Note: the PDK is modified. The flow below ran on IHP SG13G2 with a modified .lib file, in which the cells' delays, pin capacitances and power were randomly rescaled. The results are therefore not those of the original IHP SG13G2. The other PDK files (.lef, .gds, wire RC) are unchanged.

`src/rtl/mem_stage_if.sv`:
```
// Bus between the EXE/MEM buffer, the MEM stage and the MEM/WB buffer.
// The master side issues instructions and the slave side is the MEM stage itself.
interface mem_stage_if #(
  parameter int DW  = 32,
  parameter int RFW = 5
);
  logic           valid_in;
  logic           is_load;
  logic           is_store;
  logic           reg_we_in;
  logic [2:0]     funct3;
  logic [DW-1:0]  addr;
  logic [DW-1:0]  wdata;
  logic [RFW-1:0] rd_in;

  logic           stall;
  logic           valid_out;
  logic           reg_we_out;
  logic [RFW-1:0] rd_out;
  logic [DW-1:0]  result;
  logic           misalign;

  modport master (
    output valid_in, is_load, is_store, reg_we_in, funct3, addr, wdata, rd_in,
    input  stall, valid_out, reg_we_out, rd_out, result, misalign
  );

  modport slave (
    input  valid_in, is_load, is_store, reg_we_in, funct3, addr, wdata, rd_in,
    output stall, valid_out, reg_we_out, rd_out, result, misalign
  );
endinterface

```
`src/rtl/mem_stage.sv`:
```
// MEM pipeline stage: word-organised synchronous data RAM with byte/half/word
// loads and stores. Loads take two cycles and stall upstream for one.
module mem_stage #(
  parameter int DW  = 32,
  parameter int RFW = 5,
  parameter int DMW = 6
) (
  input  logic         clk,
  input  logic         rst,
  mem_stage_if.slave   bus
);

  localparam int WORDS = 1 << DMW;

  typedef enum logic {
    IDLE,
    LOAD_WAIT
  } state_e;

  state_e         state_q, state_d;
  logic           valid_q, valid_d;
  logic           reg_we_q, reg_we_d;
  logic           mis_q, mis_d;
  logic [RFW-1:0] rd_q, rd_d;
  logic [DW-1:0]  result_q, result_d;

  logic [1:0]     off_q;
  logic [2:0]     f3_q;
  logic [RFW-1:0] ld_rd_q;
  logic           ld_mis_q;

  logic [DW-1:0]  mem [WORDS];
  logic [DW-1:0]  rdata_q;

  logic           is_byte, is_half, access_mis;
  logic           accept, load_acc, store_we;
  logic [DMW-1:0] word_idx;
  logic [3:0]     byte_en;
  logic [DW-1:0]  store_data;
  logic [7:0]     ld_byte;
  logic [15:0]    ld_half;
  logic [DW-1:0]  ld_data;
  logic           unused_addr;

  assign is_byte    = (bus.funct3[1:0] == 2'b00);
  assign is_half    = (bus.funct3[1:0] == 2'b01);
  assign access_mis = (is_half & bus.addr[0]) |
                      (~is_byte & ~is_half & (bus.addr[1:0] != 2'b00));

  // A load held upstream during LOAD_WAIT is never re-accepted because only IDLE accepts.
  assign accept   = ~rst & (state_q == IDLE) & bus.valid_in;
  assign load_acc = accept & bus.is_load;
  assign store_we = accept & bus.is_store & ~bus.is_load & ~access_mis;
  assign word_idx = bus.addr[DMW+1:2];

  assign unused_addr = ^bus.addr[DW-1:DMW+2];

  always_comb begin
    byte_en    = 4'b1111;
    store_data = bus.wdata;
    if (is_byte) begin
      byte_en    = 4'b0001 << bus.addr[1:0];
      store_data = {4{bus.wdata[7:0]}};
    end else if (is_half) begin
      byte_en    = bus.addr[1] ? 4'b1100 : 4'b0011;
      store_data = {2{bus.wdata[15:0]}};
    end
  end

  // RAM has no reset; stores commit and loads are read on the accepting edge.
  always_ff @(posedge clk) begin
    if (store_we) begin
      for (int i = 0; i < 4; i++) begin
        if (byte_en[i]) begin
          mem[word_idx][8*i +: 8] <= store_data[8*i +: 8];
        end
      end
    end
    if (load_acc) begin
      rdata_q <= mem[word_idx];
    end
  end

  always_ff @(posedge clk or posedge rst) begin
    if (rst) begin
      off_q    <= '0;
      f3_q     <= '0;
      ld_rd_q  <= '0;
      ld_mis_q <= 1'b0;
    end else if (load_acc) begin
      off_q    <= bus.addr[1:0];
      f3_q     <= bus.funct3;
      ld_rd_q  <= bus.rd_in;
      ld_mis_q <= access_mis;
    end
  end

  assign ld_byte = rdata_q[8*off_q +: 8];
  assign ld_half = off_q[1] ? rdata_q[31:16] : rdata_q[15:0];

  always_comb begin
    case (f3_q)
      3'b000:  ld_data = {{24{ld_byte[7]}}, ld_byte};
      3'b100:  ld_data = {24'b0, ld_byte};
      3'b001:  ld_data = {{16{ld_half[15]}}, ld_half};
      3'b101:  ld_data = {16'b0, ld_half};
      default: ld_data = rdata_q;
    endcase
  end

  always_ff @(posedge clk or posedge rst) begin
    if (rst) begin
      state_q  <= IDLE;
      valid_q  <= 1'b0;
      reg_we_q <= 1'b0;
      mis_q    <= 1'b0;
      rd_q     <= '0;
      result_q <= '0;
    end else begin
      state_q  <= state_d;
      valid_q  <= valid_d;
      reg_we_q <= reg_we_d;
      mis_q    <= mis_d;
      rd_q     <= rd_d;
      result_q <= result_d;
    end
  end

  always_comb begin
    state_d  = state_q;
    valid_d  = 1'b0;
    reg_we_d = 1'b0;
    mis_d    = 1'b0;
    rd_d     = rd_q;
    result_d = result_q;
    case (state_q)
      IDLE: begin
        if (bus.valid_in) begin
          if (bus.is_load) begin
            state_d = LOAD_WAIT;
          end else if (bus.is_store) begin
            valid_d  = 1'b1;
            rd_d     = bus.rd_in;
            result_d = '0;
            mis_d    = access_mis;
          end else begin
            valid_d  = 1'b1;
            rd_d     = bus.rd_in;
            result_d = bus.addr;
            reg_we_d = bus.reg_we_in;
          end
        end
      end
      LOAD_WAIT: begin
        state_d = IDLE;
        valid_d = 1'b1;
        rd_d    = ld_rd_q;
        if (ld_mis_q) begin
          result_d = '0;
          mis_d    = 1'b1;
        end else begin
          result_d = ld_data;
          reg_we_d = 1'b1;
        end
      end
      default: state_d = IDLE;
    endcase
  end

  assign bus.stall      = load_acc;
  assign bus.valid_out  = valid_q;
  assign bus.reg_we_out = reg_we_q;
  assign bus.misalign   = mis_q;
  assign bus.rd_out     = rd_q;
  assign bus.result     = result_q;

endmodule
```
`src/flat_wrapper.sv`:
```
// flat-port wrapper written by rule: the top's interface ports become plain ports
module mem_stage_flat 
#(
  parameter int DW  = 32,
  parameter int RFW = 5,
  parameter int DMW = 6
)
  (clk, rst, bus_valid_in, bus_is_load, bus_is_store, bus_reg_we_in, bus_funct3, bus_addr, bus_wdata, bus_rd_in, bus_stall, bus_valid_out, bus_reg_we_out, bus_rd_out, bus_result, bus_misalign);
  mem_stage_if #(.DW(DW), .RFW(RFW)) bus_i ();
  input  logic clk;
  input  logic rst;
  input wire logic [$bits(bus_i.valid_in)-1:0] bus_valid_in;
  input wire logic [$bits(bus_i.is_load)-1:0] bus_is_load;
  input wire logic [$bits(bus_i.is_store)-1:0] bus_is_store;
  input wire logic [$bits(bus_i.reg_we_in)-1:0] bus_reg_we_in;
  input wire logic [$bits(bus_i.funct3)-1:0] bus_funct3;
  input wire logic [$bits(bus_i.addr)-1:0] bus_addr;
  input wire logic [$bits(bus_i.wdata)-1:0] bus_wdata;
  input wire logic [$bits(bus_i.rd_in)-1:0] bus_rd_in;
  output wire logic [$bits(bus_i.stall)-1:0] bus_stall;
  output wire logic [$bits(bus_i.valid_out)-1:0] bus_valid_out;
  output wire logic [$bits(bus_i.reg_we_out)-1:0] bus_reg_we_out;
  output wire logic [$bits(bus_i.rd_out)-1:0] bus_rd_out;
  output wire logic [$bits(bus_i.result)-1:0] bus_result;
  output wire logic [$bits(bus_i.misalign)-1:0] bus_misalign;
  assign bus_i.valid_in = bus_valid_in;
  assign bus_i.is_load = bus_is_load;
  assign bus_i.is_store = bus_is_store;
  assign bus_i.reg_we_in = bus_reg_we_in;
  assign bus_i.funct3 = bus_funct3;
  assign bus_i.addr = bus_addr;
  assign bus_i.wdata = bus_wdata;
  assign bus_i.rd_in = bus_rd_in;
  assign bus_stall = bus_i.stall;
  assign bus_valid_out = bus_i.valid_out;
  assign bus_reg_we_out = bus_i.reg_we_out;
  assign bus_rd_out = bus_i.rd_out;
  assign bus_result = bus_i.result;
  assign bus_misalign = bus_i.misalign;
  mem_stage #(.DW(DW), .RFW(RFW), .DMW(DMW)) u_core (.clk(clk), .rst(rst), .bus(bus_i));
endmodule
```
`config.mk`:
```
export PLATFORM = ihp-sg13g2
export DESIGN_NAME = mem_stage_flat
export DESIGN_NICKNAME = d
export VERILOG_FILES = /design/src/rtl/mem_stage_if.sv /design/src/rtl/mem_stage.sv /design/src/flat_wrapper.sv
export SDC_FILE = /design/constraint.sdc
export NUM_CORES = 2
export LEC_CHECK = 0
export BUFFER_PORTS_ARGS = -buffer_cell sg13g2_buf_2
export CORE_MARGIN = 20
export CORE_UTILIZATION = 35
export CTS_CLUSTER_SIZE = 6
export DETAILED_ROUTE_END_ITERATION = 10
export LIB_FILES = /design/modified/sg13g2_stdcell_typ_1p20V_25C.lib
export PLACE_DENSITY = 0.53
export SLEW_MARGIN = 20
export SYNTH_ARGS = -nofsm -noshare
export SYNTH_HDL_FRONTEND = slang
export SYNTH_SLANG_ARGS = --single-unit
export TNS_END_PERCENT = 30
```
`constraint.sdc`:
```
create_clock -name clk -period 3.4 [get_ports clk]
set_input_delay 0.34 -clock clk [delete_from_list [all_inputs] [get_ports clk]]
set_output_delay 0.34 -clock clk [all_outputs]
set_load 0.005 [all_outputs]
```
`ihp-sg13g2_excerpts/config.mk`:
```
# Excerpt of ihp-sg13g2/config.mk
# The design's config.mk overrides what is set with ?=.
export DONT_USE_CELLS += \
sg13g2_lgcp_1 \
sg13g2_sighold \
sg13g2_slgcp_1 \
sg13g2_dfrbp_2
export IO_PLACER_V ?= Metal2
export IO_PLACER_H ?= Metal3
export MIN_ROUTING_LAYER    ?= Metal2
export MAX_ROUTING_LAYER    ?= Metal5
```
`ihp-sg13g2_excerpts/tech.lef`:
```
# Excerpt of ihp-sg13g2/lef/sg13g2_tech.lef
LAYER Metal1
  TYPE ROUTING ;
  DIRECTION HORIZONTAL ;
  PITCH 0.42 ;
  WIDTH 0.16 ;
END Metal1
LAYER Metal2
  TYPE ROUTING ;
  DIRECTION VERTICAL ;
  PITCH 0.48 ;
  WIDTH 0.20 ;
END Metal2
LAYER Metal3
  TYPE ROUTING ;
  DIRECTION HORIZONTAL ;
  PITCH 0.42 ;
  WIDTH 0.20 ;
END Metal3
LAYER Metal4
  TYPE ROUTING ;
  DIRECTION VERTICAL ;
  PITCH 0.48 ;
  WIDTH 0.20 ;
END Metal4
LAYER Metal5
  TYPE ROUTING ;
  DIRECTION HORIZONTAL ;
  PITCH 0.42 ;
  WIDTH 0.20 ;
END Metal5
# Excerpt of ihp-sg13g2/lef/sg13g2_stdcell.lef
SITE CoreSite
  CLASS CORE ;
  SIZE 0.48 BY 3.78 ;
END CoreSite
```
`ihp-sg13g2_excerpts/setRC.tcl`:
```
# Excerpt of ihp-sg13g2/setRC.tcl
# kohm/um and pF/um, for estimates until the routed wires are extracted.
set_layer_rc -layer Metal2 -resistance 2.53519E-03 -capacitance 1.69121E-04
set_layer_rc -layer Metal3 -resistance 1.54329E-03 -capacitance 1.82832E-04
set_layer_rc -layer Metal4 -resistance 6.31424E-04 -capacitance 1.66454E-04
set_layer_rc -layer Metal5 -resistance 6.84051E-04 -capacitance 8.57431E-05
set_wire_rc -signal -resistance 2.07259E-03 -capacitance 1.73072E-04
set_wire_rc -clock -resistance 2.48603E-03 -capacitance 1.44812E-04
```
`ihp-sg13g2_excerpts/modified/cells.lib`:
```
/* modified .lib (not the original values) */
/* Excerpt of the modified library that the flow read. It holds, for a selection of cell families,
   the type with the most instances after synthesis. It also covers part of the worst setup path
   after layout. Delay tables are given for some arcs of that path, cut to the rows and columns near
   its slews and loads. Of an arc's conditions, only those that set its delay on the path are kept.
   Further tables are examples, with their first few index points only. Other cells, attributes and
   tables are omitted. */
/* /design/modified/sg13g2_stdcell_typ_1p20V_25C.lib (modified) */
library (sg13g2_stdcell_typ_1p20V_25C) {
  delay_model : table_lookup;
  capacitive_load_unit (1,pf);
  leakage_power_unit : "1pW";
  time_unit : "1ns";
  voltage_unit : "1V";
  input_threshold_pct_fall : 50;
  input_threshold_pct_rise : 50;
  nom_voltage : 1.2;
  output_threshold_pct_fall : 50;
  output_threshold_pct_rise : 50;
  slew_lower_threshold_pct_fall : 20;
  slew_lower_threshold_pct_rise : 20;
  slew_upper_threshold_pct_fall : 80;
  slew_upper_threshold_pct_rise : 80;
  power_lut_template (POWER_7x7ds1) {
    variable_1 : input_transition_time;
    variable_2 : total_output_net_capacitance;
  }
  lu_table_template (TIMING_DELAY_7x7ds1) {
    variable_1 : input_net_transition;
    variable_2 : total_output_net_capacitance;
  }
  power_lut_template (passive_POWER_7x1ds1) {
    variable_1 : input_transition_time;
  }
  cell (sg13g2_a22oi_1) {
    area : 10.8486;
    cell_leakage_power : 205.52;
    pin (Y) {
      direction : "output";
      function : "!((A1*A2)+(B1*B2))";
      timing () {
        related_pin : "A1";
        timing_sense : negative_unate;
        timing_type : combinational;
        cell_rise (TIMING_DELAY_7x7ds1) {
          index_1 ("0.0186, 0.0966, 0.174");
          index_2 ("0.001, 0.0234, 0.039");
          values ( \
            "0.0492085, 0.16885, 0.250924", \
            "0.0746455, 0.199159, 0.281572", \
            "0.089772, 0.224387, 0.307537" \
          );
        }
      }
    }
    pin (A1) {
      direction : "input";
      capacitance : 0.00313465;
      rise_capacitance : 0.00311138;
      fall_capacitance : 0.00315792;
    }
    pin (A2) {
      direction : "input";
      capacitance : 0.00312665;
      rise_capacitance : 0.00317853;
      fall_capacitance : 0.00307477;
    }
    pin (B1) {
      direction : "input";
      capacitance : 0.00306825;
      rise_capacitance : 0.0032068;
      fall_capacitance : 0.00292971;
    }
    pin (B2) {
      direction : "input";
      capacitance : 0.00304554;
      rise_capacitance : 0.00310958;
      fall_capacitance : 0.00298152;
    }
  }
  cell (sg13g2_and2_1) {
    area : 9.072;
    cell_leakage_power : 221.552;
    pin (X) {
      direction : "output";
      function : "(A*B)";
      timing () {
        related_pin : "A";
        timing_sense : positive_unate;
        timing_type : combinational;
        cell_rise (TIMING_DELAY_7x7ds1) {
          index_1 ("0.0186, 0.0966, 0.174");
          index_2 ("0.001, 0.0234, 0.039");
          values ( \
            "0.108065, 0.220184, 0.29142", \
            "0.160534, 0.274239, 0.345351", \
            "0.194966, 0.310018, 0.381498" \
          );
        }
      }
    }
    pin (A) {
      direction : "input";
      capacitance : 0.00282224;
      rise_capacitance : 0.00282425;
      fall_capacitance : 0.00282022;
    }
    pin (B) {
      direction : "input";
      capacitance : 0.00281509;
      rise_capacitance : 0.00287434;
      fall_capacitance : 0.00275584;
    }
  }
  cell (sg13g2_buf_4) {
    area : 14.5152;
    cell_leakage_power : 479.043;
    pin (X) {
      direction : "output";
      function : "A";
    }
    pin (A) {
      direction : "input";
      capacitance : 0.00385024;
      rise_capacitance : 0.00401357;
      fall_capacitance : 0.00368691;
    }
  }
  cell (sg13g2_buf_8) {
    area : 23.5872;
    pin (X) {
      direction : "output";
      function : "A";
      timing () {
        related_pin : "A";
        timing_sense : positive_unate;
        timing_type : combinational;
        cell_fall (TIMING_DELAY_7x7ds1) {
          index_1 ("0.0966, 0.174, 0.3294");
          index_2 ("0.001, 0.1872, 0.312");
          values ( \
            "0.100198, 0.166951, 0.202729", \
            "0.124937, 0.193854, 0.229647", \
            "0.160674, 0.234479, 0.270332" \
          );
        }
      }
    }
    pin (A) {
      direction : "input";
      capacitance : 0.00890841;
      rise_capacitance : 0.0090572;
      fall_capacitance : 0.00875963;
    }
  }
  cell (sg13g2_dfrbpq_1) {
    area : 48.9888;
    cell_leakage_power : 959.77;
    pin (Q) {
      direction : "output";
      function : "IQ";
      timing () {
        related_pin : "CLK";
        timing_sense : non_unate;
        timing_type : rising_edge;
        cell_rise (TIMING_DELAY_7x7ds1) {
          index_1 ("0.0186, 0.0966");
          index_2 ("0.001, 0.0234, 0.039");
          values ( \
            "0.248536, 0.352274, 0.421146", \
            "0.308274, 0.412926, 0.481983" \
          );
        }
      }
    }
    pin (CLK) {
      direction : "input";
      capacitance : 0.00312974;
      rise_capacitance : 0.00335537;
      fall_capacitance : 0.0028665;
      internal_power () {
        rise_power (passive_POWER_7x1ds1) {
          index_1 ("0.0186, 0.0966");
          values ( \
            "0.00718042, 0.00692933" \
          );
        }
      }
    }
    pin (D) {
      direction : "input";
      capacitance : 0.00160417;
      rise_capacitance : 0.00159277;
      fall_capacitance : 0.00161558;
    }
    pin (RESET_B) {
      direction : "input";
      capacitance : 0.00574793;
      rise_capacitance : 0.00575915;
      fall_capacitance : 0.00573857;
    }
    ff (IQ,IQN) {
      clear : "RESET_B'";
      clocked_on : "CLK";
      next_state : "D";
    }
  }
  cell (sg13g2_inv_1) {
    area : 5.4432;
    cell_leakage_power : 101.435;
    pin (Y) {
      direction : "output";
      function : "!(A)";
    }
    pin (A) {
      direction : "input";
      capacitance : 0.00338359;
      rise_capacitance : 0.00344466;
      fall_capacitance : 0.00332254;
    }
  }
  cell (sg13g2_inv_2) {
    area : 7.2576;
    pin (Y) {
      direction : "output";
      function : "!(A)";
      timing () {
        related_pin : "A";
        timing_sense : negative_unate;
        timing_type : combinational;
        cell_rise (TIMING_DELAY_7x7ds1) {
          index_1 ("0.0186, 0.0966");
          index_2 ("0.078, 0.1296, 0.216");
          values ( \
            "0.121172, 0.189042, 0.302495", \
            "0.163112, 0.231269, 0.344767" \
          );
        }
      }
    }
    pin (A) {
      direction : "input";
      capacitance : 0.00669636;
      rise_capacitance : 0.00681615;
      fall_capacitance : 0.00657655;
    }
  }
  cell (sg13g2_mux2_1) {
    area : 18.144;
    cell_leakage_power : 458.191;
    pin (X) {
      direction : "output";
      function : "(!S*A0)+(S*A1)";
      timing () {
        related_pin : "S";
        timing_sense : positive_unate;
        timing_type : combinational;
        when : "(!A0 * A1)";
        cell_fall (TIMING_DELAY_7x7ds1) {
          index_1 ("0.3294, 0.6408");
          index_2 ("0.001, 0.0234, 0.039");
          values ( \
            "0.229417, 0.312991, 0.3565", \
            "0.285906, 0.377186, 0.42199" \
          );
        }
      }
      internal_power () {
        related_pin : "S";
        rise_power (POWER_7x7ds1) {
          index_1 ("0.0186, 0.0966");
          index_2 ("0.001, 0.0234, 0.039");
          values ( \
            "0.00644451, 0.00671473, 0.00673426", \
            "0.00637966, 0.00663618, 0.00667764" \
          );
        }
      }
    }
    pin (A0) {
      direction : "input";
      capacitance : 0.00308641;
      rise_capacitance : 0.00313354;
      fall_capacitance : 0.00303927;
    }
    pin (A1) {
      direction : "input";
      capacitance : 0.00320192;
      rise_capacitance : 0.00324886;
      fall_capacitance : 0.00315498;
    }
    pin (S) {
      direction : "input";
      capacitance : 0.00560584;
      rise_capacitance : 0.00565721;
      fall_capacitance : 0.00555447;
    }
  }
  cell (sg13g2_nand2_1) {
    area : 7.2576;
    cell_leakage_power : 168.991;
    pin (Y) {
      direction : "output";
      function : "!(A*B)";
      timing () {
        related_pin : "B";
        timing_sense : negative_unate;
        timing_type : combinational;
        cell_fall (TIMING_DELAY_7x7ds1) {
          index_1 ("0.3294, 0.6408, 1.263");
          index_2 ("0.039, 0.0648, 0.108, 0.18");
          values ( \
            "0.301035, 0.407517, 0.575367, 0.849317", \
            "0.391573, 0.51456, 0.698116, 0.982303", \
            "0.52864, 0.683971, 0.902431, 1.22029" \
          );
        }
      }
    }
    pin (A) {
      direction : "input";
      capacitance : 0.0040403;
      rise_capacitance : 0.0040987;
      fall_capacitance : 0.00398191;
    }
    pin (B) {
      direction : "input";
      capacitance : 0.00416937;
      rise_capacitance : 0.00433444;
      fall_capacitance : 0.00400428;
    }
  }
  cell (sg13g2_nor2_1) {
    area : 7.2576;
    cell_leakage_power : 184.919;
    pin (Y) {
      direction : "output";
      function : "!(A+B)";
      timing () {
        related_pin : "A";
        timing_sense : negative_unate;
        timing_type : combinational;
        cell_rise (TIMING_DELAY_7x7ds1) {
          index_1 ("0.0966, 0.174, 0.3294, 0.6408");
          index_2 ("0.108, 0.18");
          values ( \
            "0.753646, 1.20455", \
            "0.784858, 1.23622", \
            "0.848436, 1.2998", \
            "0.975855, 1.43068" \
          );
        }
      }
    }
    pin (A) {
      direction : "input";
      capacitance : 0.00425695;
      rise_capacitance : 0.00421705;
      fall_capacitance : 0.00429685;
    }
    pin (B) {
      direction : "input";
      capacitance : 0.00408668;
      rise_capacitance : 0.00418988;
      fall_capacitance : 0.00398348;
    }
  }
  cell (sg13g2_o21ai_1) {
    area : 9.072;
    cell_leakage_power : 130.439;
    pin (Y) {
      direction : "output";
      function : "!((A1+A2)*B1)";
      timing () {
        related_pin : "A1";
        timing_sense : negative_unate;
        timing_type : combinational;
        cell_rise (TIMING_DELAY_7x7ds1) {
          index_1 ("0.0186, 0.0966, 0.174");
          index_2 ("0.001, 0.0234, 0.039");
          values ( \
            "0.0895676, 0.29966, 0.443519", \
            "0.127767, 0.343083, 0.48732", \
            "0.152605, 0.380245, 0.525011" \
          );
        }
      }
      internal_power () {
        related_pin : "B1";
        rise_power (POWER_7x7ds1) {
          index_1 ("0.0186, 0.0966");
          index_2 ("0.001, 0.0234");
          values ( \
            "0.00160531, 0.00209212", \
            "0.00145993, 0.00186839" \
          );
        }
      }
    }
    pin (A1) {
      direction : "input";
      capacitance : 0.00492246;
      rise_capacitance : 0.0050577;
      fall_capacitance : 0.00478722;
    }
    pin (A2) {
      direction : "input";
      capacitance : 0.00487728;
      rise_capacitance : 0.00515021;
      fall_capacitance : 0.00460434;
    }
    pin (B1) {
      direction : "input";
      capacitance : 0.00468606;
      rise_capacitance : 0.00481745;
      fall_capacitance : 0.00455467;
    }
  }
  cell (sg13g2_or3_1) {
    area : 12.7008;
    cell_leakage_power : 195.077;
    pin (X) {
      direction : "output";
      function : "(A+B+C)";
      timing () {
        related_pin : "A";
        timing_sense : positive_unate;
        timing_type : combinational;
        cell_rise (TIMING_DELAY_7x7ds1) {
          index_1 ("0.0186, 0.0966");
          index_2 ("0.001, 0.0234, 0.039");
          values ( \
            "0.0735943, 0.150705, 0.200534", \
            "0.120204, 0.197764, 0.247548" \
          );
        }
      }
    }
    pin (A) {
      direction : "input";
      capacitance : 0.00256829;
      rise_capacitance : 0.00257876;
      fall_capacitance : 0.00255782;
    }
    pin (B) {
      direction : "input";
      capacitance : 0.00250235;
      rise_capacitance : 0.00253874;
      fall_capacitance : 0.00246597;
    }
    pin (C) {
      direction : "input";
      capacitance : 0.00237905;
      rise_capacitance : 0.0024744;
      fall_capacitance : 0.00228371;
    }
  }
  cell (sg13g2_tiehi) {
    area : 7.2576;
    cell_leakage_power : 69.6793;
    pin (L_HI) {
      direction : "output";
      function : "1";
    }
  }
  cell (sg13g2_xnor2_1) {
    area : 14.5152;
    cell_leakage_power : 370.057;
    pin (Y) {
      direction : "output";
      function : "!(A^B)";
      timing () {
        related_pin : "A";
        timing_sense : non_unate;
        timing_type : combinational;
        cell_rise (TIMING_DELAY_7x7ds1) {
          index_1 ("0.0186, 0.0966");
          index_2 ("0.001, 0.0234");
          values ( \
            "0.0647314, 0.221834", \
            "0.097506, 0.260114" \
          );
        }
      }
    }
    pin (A) {
      direction : "input";
      capacitance : 0.00646506;
      rise_capacitance : 0.00650323;
      fall_capacitance : 0.00642689;
    }
    pin (B) {
      direction : "input";
      capacitance : 0.00585156;
      rise_capacitance : 0.00587605;
      fall_capacitance : 0.00582706;
    }
  }
}
```
# results with the modified .lib
Cells and area after synthesis, for the excerpt's cell types:

Cells by type
* dfrbpq_1: number 2132, area 104444.1 um^2
* mux2_1: number 1908, area 34618.8 um^2
* o21ai_1: number 615, area 5579.3 um^2
* nand2_1: number 544, area 3948.1 um^2
* a22oi_1: number 401, area 4350.3 um^2
* buf_4: number 348, area 5051.3 um^2
* nor2_1: number 291, area 2112.0 um^2
* buf_8: number 207, area 4882.6 um^2
* inv_1: number 68, area 370.1 um^2
* and2_1: number 54, area 489.9 um^2
* or3_1: number 8, area 101.6 um^2
* inv_2: number 3, area 21.8 um^2
* xnor2_1: number 1, area 14.5 um^2
* tiehi: number 1, area 7.3 um^2
* types not in the excerpt (24): number 1720, area 22692.7 um^2
* total: number 8301, area 188684.3 um^2

Slew, load and delay along the final worst setup path:

Extracted parasitics: loads include the wires, and delays are computed at the effective capacitance, not at the whole load.

* kind: input-to-reg
* input arrival: 0.3400 ns

Arc by arc
* buf_2: pins A to X, edge in and out fall to fall, input wire delay 0.0000 ns, input slew 0.0001 ns, fanout 6, output load 0.1352 pF, arc delay 0.2055 ns
* buf_8: pins A to X, edge in and out fall to fall, input wire delay 0.0110 ns, input slew 0.2159 ns, fanout 8, output load 0.0609 pF, arc delay 0.1563 ns
* inv_2: pins A to Y, edge in and out fall to rise, input wire delay 0.0007 ns, input slew 0.0440 ns, fanout 5, output load 0.0901 pF, arc delay 0.1487 ns
* buf_2: pins A to X, edge in and out rise to rise, input wire delay 0.0014 ns, input slew 0.1761 ns, fanout 8, output load 0.0907 pF, arc delay 0.2498 ns
* nand2_2: pins A to Y, edge in and out rise to fall, input wire delay 0.0042 ns, input slew 0.1901 ns, fanout 5, output load 0.0684 pF, arc delay 0.2427 ns
* nor2_1: pins A to Y, edge in and out fall to rise, input wire delay 0.0004 ns, input slew 0.2336 ns, fanout 4, output load 0.1100 pF, arc delay 0.8195 ns
* nand2_1: pins B to Y, edge in and out rise to fall, input wire delay 0.0025 ns, input slew 0.9837 ns, fanout 8, output load 0.1005 pF, arc delay 0.7738 ns
* mux2_1: pins S to X, edge in and out fall to fall, input wire delay 0.0031 ns, input slew 0.6377 ns, fanout 1, output load 0.0057 pF, arc delay 0.3044 ns

* arrival time: 3.2641 ns
* required time: 3.6892 ns
* path slack: 0.4251 ns

# results with the modified .lib
==> results.cfg <==
[run_status]
outcome = finished, violations left
violations = fanout limit

[sta]
grt_setup_unrepaired = no
hold_viol = 0
worst_pin_slew_ns = 1.28
slew_violations = 0
fin_crit_ns = 2.97
fmax_mhz = 336
fin_crit_sh_pct = 87.5
setup-violations-final = 0
slew_headroom_pct = 48.9
drv_fanout = 1
fin_worst_skew_ns = 0.0186
fin_tns_setup_ns = 0

[floorplanning]
start_util_pct = 35.2
rows = 193
ios = 119
die_w_um = 774
taps = 0
core_um2 = 535000
die_area_um2 = 599000
die_h_um = 774

[clocking]
clk_pin_slew_ns = 0.03
worstSkewPairLatency_ns = 0.49
clock-sinks = 2132
clockBufferDepth = 4
root_buffer = buf_16
numCtsBuffers = 437
cts_tree = done
h-tree-depth = 6

[detailed_routing]
drt_first_pass_iters = 5
vias = 73500
routed_wl_um = 516000
wl_metal3_um = 247000
drc = 0
drt_iter0_markers = 4170
viasPerCell = 6.44
wl_per_cell_um = 45.2
ant_nets = 0
wl_metal4_um = 19100
wl_metal2_um = 248000

[synthesis]
synthTopCellsByCount = 2132 x dfrbpq_1, 1908 x mux2_1, 615 x o21ai_1
ys_ff_latch = 2132
avgSynthCellArea_um2 = 22.7
netlist_area_um2 = 189000
ys_seq_area_share_pct = 55.4
synthFlopType = dfrbpq_1
synth_top_area_share_pct = 55.4
synth.most_common_cell = dfrbpq_1
ys_warn_count = 1
synth.distinct_cells = 38
synthCells = 8301
synthTopCellsByArea = dfrbpq_1 55%, mux2_1 18%, mux4_1 3.4%, o21ai_1 3.0%, buf_4 2.7%
yosysTopAreaCell = dfrbpq_1

[setup_path]
r2r_end = u_core.mem[10][17]
critPathKind = in -> reg
critPathMaxFanout = 8
cp.required_ns = 3.69
path_delay_family = simple AND/OR/NAND/NOR gates
path_common_cell = buf_2
timing.critical_path.buf_inv = 4
max_stage_delay_ns = 0.82
slowest_stage = nor2_1
arrival_ns = 3.26
critPathLaunchType = input port
r2r_start = u_core.state_q
reg2regPathDepth = 10
worstSetupEndpointType = flip-flop
r2r_slack_ns = 0.69
crit_chain = buf_2 > buf_8 > inv_2 > buf_2 > nand2_2 > nor2_1 > nand2_1 > mux2_1

[grt]
grt_pass1_vias = 76200
antenna_found_initial = 21
grt_pass1_wl_um = 709000
track_usage_pct = 10.7
grt-ovfl-total = 0
grt_max_degree = 17

[place]
portBuffers = 118
hpwl_um = 393000
gp_congestion = 0.502

[cells_and_area]
nets = 11500
drive_gt1_share_pct = 8.46
finalCoreUtilization_pct = 41.8
multi_input_area_um2 = 69400
syn_to_final_growth_pct = 18.5
regArea_um2 = 104000
fillers = 31200

[hold_path]
hold_class = in -> reg
worstHoldPathCells = 2
min_to = u_core.mem[27][3]
hp-start = bus_wdata[3]

[power_and_ir_drop]
power_leakage_nw = 26500
powerDensity_nw_per_um2 = 231
ir_drop_uv = 14200

[run]
drv_cap = 0
==> stage by stage <==
stage	cells	hold WS, ns	instance area [µm²]	setup slack [ns]	power, W
6_report	11400	0.206	224000	0.425	0.0516
5_1_grt	11400	0.0312	224000	0.519	0.0528
4_1_cts	11400	0.0465	224000	0.688	0.0515
3_5_place_dp	10900	0.410	202000	0.0835	0.0256
3_3_place_gp	10900	0.404	202000	0.0651	0.0256
2_1_floorplan	10400	0.390	204000	0.774	0.0244
==> worst register-to-register path, stage by stage (launching register included) <==
cell and delay, ns:
dfrbpq_1 0.29, nor2b_2 0.10, nand4_1 0.14, buf_1 0.26
or3_1 0.48, buf_1 0.29, nor3_1 0.33, buf_1 0.28
buf_2 0.20, nor2_1 0.06, a21oi_1 0.06
==> cells by family (layout without fill, tap and decap cells) <==
logic type	after synthesis	in the layout	share of synthesized area, %
flops	2132	2132	55.4
mux	2075	2075	21.7
compound gates	1616	1616	8.82
simple gates	1391	1391	6.23
buf+inv	1084	2113	7.86
xor+xnor	2	2	0.0154
other cells	1	2083	0.00385
==> flip-flops by register name (all words and copies together), names as in the netlist <==
name	flops
u_core.ld_mis_q	1
u_core.bus.reg_we_out	1
u_core.bus.valid_out	1
u_core.f3_q	3
u_core.ld_rd_q	5
u_core.bus.misalign	1
u_core.bus.result	32
u_core.mem	2048
u_core.off_q	2
u_core.bus.rd_out	5
u_core.state_q	1
u_core.rdata_q	32
==> placed cells by master (no fill, tap or decap), types with 36 or more instances in the layout <==
cell           count
a21o_1            66
a21oi_1          346
a221oi_1         186
a22oi_1          401
and2_1            54
buf_1           1114
buf_16           465
buf_2            350
buf_4             46
dfrbpq_1        2132
dlygate4sd3_1     36
inv_1             68
mux2_1          1908
mux4_1           167
nand2_1          544
nand2b_1          42
nand3_1          131
nor2_1           291
nor2b_1           74
nor3_1            77
o21ai_1          615
tiehi           2080
==> repair_timing <==
item / 4_1_cts / 5_1_grt
hold buffers: 36 / 0
endpoints found under the hold margin: 38 / 0
setup buffers: 0 / 0
resized for setup: 0 / 0
==> where the power goes <==
group | internal (W) | switching [W] | total [W]
combinational | 0.000735 | 0.00221 | 0.00294
clock | 0.0165 | 0.00953 | 0.0260
sequential | 0.0224 | 0.000224 | 0.0226
==> routing by layer <==
metal   vias up  GRT usage [%]  share of wire, %
Metal3     1834           18.8                48
Metal1    35800              -                 -
Metal2    35700           23.8                48
Metal5        -          0.151              0.39
Metal4      106          0.570               3.7
==> how the worst max path moves through the flow <==
stage                               from                 end  slack [ns]  cells past startpoint
after floorplan                      rst  u_core.mem[48][10]        0.77                     10
after global placement       bus_addr[3]  u_core.rdata_q[21]        0.07                     12
after detailed placement     bus_addr[3]  u_core.rdata_q[21]        0.08                     12
after CTS                 u_core.state_q  u_core.mem[10][22]        0.69                     10
after global routing      u_core.state_q  u_core.mem[10][22]        0.52                     10
final                        bus_addr[3]   u_core.mem[60][0]        0.43                      8
==> area by class of cell <==
cell class	count	share of cell area, %
Antenna cell	3	0.00730
Clock buffer	465	9.43
Clock inverter	1	0.00487
Inverter	71	0.175
Multi-Input combinational cell	5084	31.0
Sequential cell	2132	46.7
Tie cell	2080	6.75
Timing Repair Buffer	1576	5.91
(Power assumes the default switching activity.)
